--- src/rtl/pipe_hazard_ctrl.sv ---
// Pipeline sequencing controller for the 5-stage core.
// Detects load-use hazards, arbitrates the shared memory port between I- and D-cache fills,
// and drives all pipeline-register enables, bubbles and flushes.
// Optional stall-cycle counter enabled by defining STALL_CNT_EN.
module pipe_hazard_ctrl #(
    parameter int unsigned FILL_TIMEOUT = 8,
    parameter int unsigned CNT_W        = 16
) (
    input  logic             clk,
    input  logic             rst_n,
    input  logic             ID_EX_MemRead,
    input  logic [3:0]       ID_EX_Rd,
    input  logic [3:0]       IF_ID_Rs,
    input  logic [3:0]       IF_ID_Rt,
    input  logic             IF_ID_UseRt,
    input  logic             branch_taken,
    input  logic             halt,
    input  logic             icache_miss,
    input  logic             dcache_miss,
    input  logic             mem_fill_done,
    output logic             mem_grant_i,
    output logic             mem_grant_d,
    output logic             pc_write,
    output logic             if_id_write,
    output logic             if_id_flush,
    output logic             id_ex_bubble,
    output logic             back_write,
    output logic             halted,
`ifdef STALL_CNT_EN
    input  logic             stall_cnt_clr,
    output logic [CNT_W-1:0] stall_cycles,
`endif
    output logic             mem_err
);

    typedef enum logic [1:0] {StRun, StDfill, StIfill, StHalted} state_e;

    localparam logic [7:0] TimeoutLim = FILL_TIMEOUT[7:0];

    state_e     state_q, state_d;
    logic [7:0] cnt_q, cnt_d;
    logic       err_q, err_d;
    logic       load_use;
    logic [7:0] cnt_inc;

    // Raw outputs before the reset gate.
    logic grant_i_c, grant_d_c, pc_write_c, if_id_write_c, if_id_flush_c;
    logic id_ex_bubble_c, back_write_c, halted_c;

    // Register 0 is hardwired, so a load to it never creates a hazard.
    assign load_use = ID_EX_MemRead && (ID_EX_Rd != 4'd0) &&
                      ((ID_EX_Rd == IF_ID_Rs) || (IF_ID_UseRt && (ID_EX_Rd == IF_ID_Rt)));

    assign cnt_inc = (cnt_q == 8'hFF) ? cnt_q : cnt_q + 8'd1;

    // State, fill-timeout counter and sticky error register.
    always_ff @(posedge clk or negedge rst_n) begin
        if (!rst_n) begin
            state_q <= StRun;
            cnt_q   <= 8'd0;
            err_q   <= 1'b0;
        end else begin
            state_q <= state_d;
            cnt_q   <= cnt_d;
            err_q   <= err_d;
        end
    end

    // Next-state, timeout bookkeeping and per-state pipeline controls.
    always_comb begin
        state_d        = state_q;
        cnt_d          = cnt_q;
        err_d          = err_q;
        grant_i_c      = 1'b0;
        grant_d_c      = 1'b0;
        pc_write_c     = 1'b0;
        if_id_write_c  = 1'b0;
        if_id_flush_c  = 1'b0;
        id_ex_bubble_c = 1'b0;
        back_write_c   = 1'b0;
        halted_c       = 1'b0;
        case (state_q)
            StRun: begin
                if (dcache_miss) begin
                    // D-side fill wins when both caches miss together.
                    state_d = StDfill;
                    cnt_d   = 8'd0;
                end else if (icache_miss) begin
                    state_d = StIfill;
                    cnt_d   = 8'd0;
                end else if (load_use) begin
                    // Hold PC and IF/ID for one cycle, inject one bubble behind the load.
                    id_ex_bubble_c = 1'b1;
                    back_write_c   = 1'b1;
                end else begin
                    pc_write_c    = 1'b1;
                    if_id_write_c = 1'b1;
                    back_write_c  = 1'b1;
                    if (branch_taken) begin
                        if_id_flush_c = 1'b1;
                    end else if (halt) begin
                        state_d = StHalted;
                    end
                end
            end
            StDfill: begin
                grant_d_c = 1'b1;
                if (mem_fill_done) begin
                    state_d = icache_miss ? StIfill : StRun;
                    cnt_d   = 8'd0;
                end else begin
                    cnt_d = cnt_inc;
                    if (cnt_inc == TimeoutLim) err_d = 1'b1;
                end
            end
            StIfill: begin
                grant_i_c     = 1'b1;
                if_id_write_c = 1'b1;
                if_id_flush_c = 1'b1;
                // Back end drains unless a D-miss is now pending, which freezes it.
                back_write_c  = !dcache_miss;
                if (mem_fill_done) begin
                    state_d = dcache_miss ? StDfill : StRun;
                    cnt_d   = 8'd0;
                end else begin
                    cnt_d = cnt_inc;
                    if (cnt_inc == TimeoutLim) err_d = 1'b1;
                end
            end
            StHalted: begin
                halted_c     = 1'b1;
                back_write_c = 1'b1;
            end
            default: state_d = StRun;
        endcase
    end

    // Everything reads 0 while reset is asserted, independent of the clock.
    assign mem_grant_i  = rst_n & grant_i_c;
    assign mem_grant_d  = rst_n & grant_d_c;
    assign pc_write     = rst_n & pc_write_c;
    assign if_id_write  = rst_n & if_id_write_c;
    assign if_id_flush  = rst_n & if_id_flush_c;
    assign id_ex_bubble = rst_n & id_ex_bubble_c;
    assign back_write   = rst_n & back_write_c;
    assign halted       = rst_n & halted_c;
    assign mem_err      = err_q;

`ifdef STALL_CNT_EN
    logic [CNT_W-1:0] stall_q, stall_d;

    // Count cycles in which the front end is held, excluding the halted state.
    always_comb begin
        stall_d = stall_q;
        if (stall_cnt_clr) begin
            stall_d = '0;
        end else if (!pc_write_c && (state_q != StHalted) && !(&stall_q)) begin
            stall_d = stall_q + 1'b1;
        end
    end

    // Stall-cycle counter register.
    always_ff @(posedge clk or negedge rst_n) begin
        if (!rst_n) stall_q <= '0;
        else        stall_q <= stall_d;
    end

    assign stall_cycles = stall_q;
`endif

endmodule

--- config.mk ---
export PLATFORM = ihp-sg13g2
export DESIGN_NAME = pipe_hazard_ctrl
export DESIGN_NICKNAME = d
export VERILOG_FILES = /design/src/rtl/pipe_hazard_ctrl.sv
export SDC_FILE = /design/constraint.sdc
export NUM_CORES = 1
export LEC_CHECK = 0
export CELL_PAD_IN_SITES_DETAIL_PLACEMENT = 1
export CELL_PAD_IN_SITES_GLOBAL_PLACEMENT = 2
export CORE_UTILIZATION = 40
export CTS_CLUSTER_DIAMETER = 50
export DETAILED_ROUTE_END_ITERATION = 8
export DONT_BUFFER_PORTS = 1
export PLACE_DENSITY = 0.87
export RECOVER_POWER = 25
export REMOVE_ABC_BUFFERS = 1
export SLEW_MARGIN = 20
export SYNTH_ARGS = -nofsm -noshare
export SYNTH_HDL_FRONTEND = slang
export SYNTH_SLANG_ARGS = --single-unit
--- constraint.sdc ---
create_clock -name clk -period 2.7 [get_ports clk]
set_input_delay 0.135 -clock clk [delete_from_list [all_inputs] [get_ports clk]]
set_output_delay 0.135 -clock clk [all_outputs]
set_load 0.01 [all_outputs]
==> results of run 1 <==
==> layout make-up <==
class / count / share of cell area (%)
clock buffer: 3 / 1.75
clock inverter: 1 / 0.349
inverter: 15 / 5.24
multi-input combinational: 86 / 56.7
sequential: 11 / 34.6
timing repair buffer: 3 / 1.40
==> how the worst max path moves through the flow <==
stage,from,endpoint,cells past startpoint
floorplan,cnt_q[0],cnt_q[2],5
global placement,state_q[0],state_q[1],6
detailed placement,state_q[0],state_q[1],5
CTS,state_q[0],if_id_flush,5
global route,state_q[0],if_id_flush,5
finish,state_q[0],if_id_flush,5
==> cell families after synthesis <==
| logic type | Yosys count |
|---|---|
| XOR/XNOR | 8 |
| AO/OA/AOI/OAI | 33 |
| flip-flops | 11 |
| buffers and inverters | 18 |
| multiplexers | 1 |
| AND/OR/NAND/NOR | 44 |
==> state kept, by name, summed over array words and instances (netlist names) <==
register	cells
cnt_q	8
mem_err	1
state_q	2
==> stage by stage <==
stage          worst slack (ns)  instances  total power [W]
6_report                   1.34        119         0.000297
2_1_floorplan              1.68        112         0.000238
3_5_place_dp               1.51        115         0.000241
4_1_cts                    1.32        119         0.000301
3_3_place_gp               1.54        115         0.000241
5_1_grt                    1.18        119         0.000310
==> placed cells by master (no fill, tap or decap), drive strengths merged, types with 2 or more instances in the layout <==
cell,n
xor2,8
nor2,6
a21o,2
and3,4
o21ai,17
nor4,5
buf,6
nand4,4
nand2,10
nand3,6
dfrbpq,11
inv,16
a22oi,4
nand2b,5
a21oi,9
==> where the power goes <==
part / switching, W / total [W] / internal, W
logic: 0.00000872 / 0.0000173 / 0.00000852
clock network: 0.0000360 / 0.0000595 / 0.0000234
registers: 0.00000283 / 0.000220 / 0.000217
==> synth_stat cells (2+ instances only) <==
master,n
xor2_1,8
nor4_1,4
a21o_1,2
a21oi_1,7
nand2_1,10
inv_1,15
nand2b_1,5
nand3_1,6
a21oi_2,2
a22oi_1,4
nor2_1,6
and3_1,3
o21ai_1,17
nand4_1,4
dfrbpq_1,11
==> critical path: cells and delay by family (launching register included) <==
family	cells	cell delay (ns)
DFF	1	0.25
and+or+nand+nor	3	0.48
buffers and inverters	1	0.14
AOI/OAI and AO/OA	1	0.18
==> per-layer routing <==
layer / routed length, um / up-vias / global-route usage [%]
Metal1: - / 419 / -
Metal2: 1960 / 378 / 15.5
Metal3: 1290 / 9 / 7.38
Metal4: 45 / 0 / 0
Metal5: 0 / - / 0
==> impl_metrics.py, run 1 <==
metrics = {
    "clock_tree": {
        "clock_sinks": 11,
        "clkTransAtPathRegs_ns": 0.07,
        "hold_buffers": 0,
        "cts_htree_levels": 1,
        "cts_tree": "done",
        "cts-buffers-inserted": 3,
        "clockBufferDepth": 2,
        "ctsResizeCount": 0,
        "clk_latency_ns": 0.17,
        "clock-root-buffer": "buf_2",
        "cts_setup_buffers": 0,
    },
    "run": {
        "drv_cap": 0,
    },
    "setup_path": {
        "rr_worst_depth": 5,
        "crit_chain": "buf_1 -> nor4_2 -> nand2_1 -> nand2b_1 -> o21ai_1",
        "r2r-start": "state_q[0]",
        "crit_path_top_delay_cell": "dfrbpq_1",
        "r2r_setup_slack_ns": 1.48,
        "worstPathArrival_ns": 1.22,
        "cp-end-kind": "output pin",
        "r2r_end": "state_q[1]",
        "slowest_delay_ns": 0.25,
        "cp-start-kind": "flip-flop",
        "crit_fanout": 8,
        "crit_required_ns": 2.57,
        "worstSetupPathType": "flip-flop to output pin",
    },
    "detailed_routing": {
        "wl_per_cell_um": 27.7,
        "first_iter_violations": 89,
        "routed_wl_um": 3300,
        "vias_per_cell": 6.77,
        "postRouteAntennaNets": 0,
        "drc_errors": 0,
        "drtPass1Iterations": 4,
        "vias": 806,
    },
    "final_layout": {
        "antenna_cells": 0,
        "nNetsFinal": 141,
        "final_util_pct": 41.6,
        "stdcell_area_um2": 1560,
        "final-seq-area_um2": 539,
        "multi_input_area_um2": 884,
        "num-fill-cells": 285,
        "drive_gt1_share_pct": 6.72,
        "area_growth_pct": 0.468,
    },
    "yosys": {
        "synth_area_um2": 1550,
        "synth_comb_area_leader": "simple AND/OR/NAND/NOR gates",
        "synth-compound-area-share_pct": 21.3,
        "yosysWarnings": 1,
        "synth.distinct_cells": 26,
        "netlist_top_cells_area": "dfrbpq_1 (35%), o21ai_1 (9.9%), xor2_1 (7.5%)",
        "synthSimpleGateAreaFrac_pct": 27.0,
        "syn_inst": 115,
        "netlist.top_cell.by_area": "dfrbpq_1",
        "synthMuxAreaShare_pct": 1.17,
        "syn_avg_cell_area_um2": 13.5,
        "synth_ff_type": "dfrbpq_1",
        "synth_largest_type_area_fraction_pct": 34.7,
        "synthXorXnorAreaFrac_pct": 7.49,
        "yosysSeqAreaShare_pct": 34.7,
        "synth_seq_cells": 11,
    },
    "grt": {
        "grt_pass1_vias": 868,
        "grtUsageTotal_pct": 5.43,
        "antenna_found_initial": 0,
        "grt_max_degree": 17,
        "grt_overflow": 0,
        "grt_first_pass_wirelength_um": 5600,
    },
    "sta": {
        "whs_ns": 0.0565,
        "setup_viol": 0,
        "rsz0062_at_grt": "false",
        "period_share_pct": 50.3,
        "clock_skew_ns": 0.00602,
        "fin_crit_ns": 1.36,
        "hold_violations": 0,
        "slew_violations": 0,
        "worst_pin_slew_ns": 0.304,
        "fmaxAchievable_mhz": 736,
        "tns_ns": 0,
        "drv_fanout": 0,
        "relSlewSlack_pct": 87.9,
    },
    "floorplan": {
        "io_pins": 30,
        "n_tap_cell": 0,
        "row_count": 16,
        "die_y_um": 97.3,
        "core_area_um2": 3740,
        "die-width_um": 97.3,
        "start_util_pct": 41.4,
        "die_area_um2": 9460,
    },
    "placed_design": {
        "routabilityCongestion": 0.489,
        "place_area_um2": 1530,
        "port_buffers": 0,
        "dp_hpwl_um": 2700,
    },
    "run_status": {
        "status": "completed",
    },
    "power_and_ir_drop": {
        "power_density_nw_per_um2": 191,
        "vdd_drop_max_mv": 1.76,
        "cellLeakagePower_nw": 127,
    },
    "min_path": {
        "min_path_type": "primary input to async pin",
    },
}
(Power assumes the default switching activity.)
==> inputs of run 2 (changes only) <==
--- a/config.mk
+++ b/config.mk
@@ -7,11 +7,11 @@
 export LEC_CHECK = 0
 export CELL_PAD_IN_SITES_DETAIL_PLACEMENT = 1
 export CELL_PAD_IN_SITES_GLOBAL_PLACEMENT = 2
-export CORE_UTILIZATION = 40
+export CORE_UTILIZATION = 33
 export CTS_CLUSTER_DIAMETER = 50
 export DETAILED_ROUTE_END_ITERATION = 8
 export DONT_BUFFER_PORTS = 1
-export PLACE_DENSITY = 0.87
+export PLACE_DENSITY = 0.77
 export RECOVER_POWER = 25
 export REMOVE_ABC_BUFFERS = 1
 export SLEW_MARGIN = 20
==> constraint.sdc (replaced) <==
create_clock -name clk -period 1.1 [get_ports clk]
set_input_delay 0.055 -clock clk [delete_from_list [all_inputs] [get_ports clk]]
set_output_delay 0.055 -clock clk [all_outputs]
set_load 0.01 [all_outputs]
==> impl_metrics.py, run 2 (synthesis gave the netlist of run 1 again) <==
metrics = {
    "setup_path": {
        "crit_fanout": 6,
        "cp-start-kind": "flip-flop",
        "r2r_end": "cnt_q[2]",
        "r2r_setup_slack_ns": 0.06,
        "worstSetupPathType": "flip-flop to flip-flop",
        "crit_buf_inv": 0,
        "rr_worst_depth": 5,
        "cp_top_family": "simple AND/OR/NAND/NOR gates",
        "cp-end-kind": "flip-flop",
        "crit_path_top_delay_cell": "dfrbpq_1",
        "crit_chain": "and3_2 -> and4_2 -> and3_2 -> o21ai_1 -> o21ai_1",
        "crit_required_ns": 1.14,
        "r2r-start": "cnt_q[2]",
        "worstPathArrival_ns": 1.08,
        "slowest_delay_ns": 0.21,
    },
    "detailed_routing": {
        "postRouteAntennaNets": 0,
        "drc_errors": 0,
        "routed_wl_um": 3610,
        "vias": 867,
        "first_iter_violations": 69,
        "vias_per_cell": 6.47,
        "wl_per_cell_um": 26.9,
        "drtPass1Iterations": 4,
    },
    "placed_design": {
        "port_buffers": 0,
        "dp_hpwl_um": 2760,
        "routabilityCongestion": 0.522,
    },
    "sta": {
        "slew_violations": 0,
        "period_share_pct": 94.4,
        "worst_pin_slew_ns": 0.272,
        "clock_skew_ns": 0.00316,
        "fmaxAchievable_mhz": 963,
        "fin_crit_ns": 1.04,
        "setup_viol": 0,
        "relSlewSlack_pct": 89.1,
        "drv_fanout": 0,
        "tns_ns": 0,
        "hold_violations": 0,
    },
    "power_and_ir_drop": {
        "vdd_drop_max_mv": 2.88,
        "cellLeakagePower_nw": 156,
        "power_density_nw_per_um2": 432,
        "total_power_w": 0.000744,
    },
    "floorplan": {
        "core_area_um2": 4380,
        "n_tap_cell": 0,
        "io_pins": 30,
        "start_util_pct": 35.4,
        "row_count": 17,
        "die_y_um": 104,
        "die_area_um2": 10700,
        "die-width_um": 104,
    },
    "run_status": {
        "status": "completed",
    },
    "final_layout": {
        "antenna_cells": 0,
        "final_cell_mix": "o21ai_1 (17), inv_1 (15), buf_1 (13), nand2_1 (9), dfrbpq_1 (9)",
        "drive_gt1_share_pct": 14.9,
        "multi_input_area_um2": 904,
        "num-fill-cells": 346,
        "final_util_pct": 39.4,
        "final-seq-area_um2": 543,
        "nNetsFinal": 156,
        "final_common_cell": "o21ai_1",
        "top_register": "cnt_q",
        "largest_register_ffs": 8,
        "area_growth_pct": 11.1,
    },
    "clock_tree": {
        "clock_sinks": 11,
        "cts-buffers-inserted": 3,
        "clock-root-buffer": "buf_2",
        "clkTransAtPathRegs_ns": 0.07,
        "clockBufferDepth": 2,
        "cts_tree": "done",
        "clk_latency_ns": 0.17,
        "cts_htree_levels": 1,
    },
    "grt": {
        "grt_pass1_vias": 860,
        "grtUsageTotal_pct": 4.34,
        "antenna_found_initial": 0,
        "grt_first_pass_wirelength_um": 5240,
        "grt_max_degree": 12,
        "grt_overflow": 0,
    },
    "run": {
        "drv_cap": 0,
    },
    "min_path": {
        "min_from": "mem_fill_done",
        "min_path_type": "primary input to flip-flop",
        "holdPathEnd": "cnt_q[0]",
        "hold_path_depth": 3,
    },
}
==> run 2: cell types whose count changed in the layout (fill, tap and decap cells not counted), moves of 2 or more <==
cell / change
buf_2: +3
buf_1: +10
nand2b_1: -2
dfrbpq_2: +2
nand2b_2: +2
dfrbpq_1: -2
==> run 2: power by group <==
group / switching (W) / internal (W)
clock: 0.0000933 / 0.0000576
sequential: 0.00000618 / 0.000534
combinational: 0.0000294 / 0.0000241
total: 0.000129 / 0.000615
==> run 2: how the worst max path moves through the flow <==
stage / from / endpoint / slack [ns] / depth (start not counted)
after floorplan: cnt_q[0] / cnt_q[2] / 0.08 / 5
after global placement: cnt_q[1] / cnt_q[5] / 0.07 / 5
after detailed placement: cnt_q[1] / cnt_q[2] / 0.03 / 5
after CTS: cnt_q[1] / cnt_q[2] / 0.006 / 5
after global routing: state_q[0] / if_id_flush / -0.00007 / 5
final: cnt_q[2] / cnt_q[2] / 0.06 / 5
==> run 2: final cells by class <==
| class | instances | share of cell area, % |
|---|---|---|
| Clock buffer | 3 | 1.58 |
| Multi-Input combinational cell | 86 | 52.4 |
| Timing Repair Buffer | 18 | 9.37 |
| Sequential cell | 11 | 31.5 |
| Inverter | 15 | 4.84 |
| Clock inverter | 1 | 0.316 |
==> run 2: worst min-delay path, cell delays in order <==
cell     delay [ns]
a21oi_2        0.03
o21ai_1        0.04
o21ai_1        0.05
==> run 2: stage by stage <==
stage | instance area, um^2 | worst slack [ns] | hold slack [ns] | cells
floorplan | 1500 | 0.0779 | 0.152 | 112
global placement | 1610 | 0.0719 | 0.159 | 124
detailed placement | 1610 | 0.0340 | 0.158 | 124
CTS | 1670 | 0.00592 | 0.0262 | 130
global route | 1720 | -0.0000694 | 0.0323 | 134
finish | 1720 | 0.0611 | 0.0389 | 134
==> run 2: repair_timing <==
item                                    4_1_cts  5_1_grt
resized for setup                             0       10
hold buffers                                  1        0
setup buffers                                 1        3
endpoints found under the setup margin        1        9
pin swaps                                     2        2
endpoints found under the hold margin        11        0
==> run 2: layer usage <==
layer	vias to the layer above	global-route usage, %	wire, um
Metal3	12	6.76	1500
Metal4	0	0	42
Metal2	405	11.2	2060
Metal1	450	-	-
Metal5	-	0	0
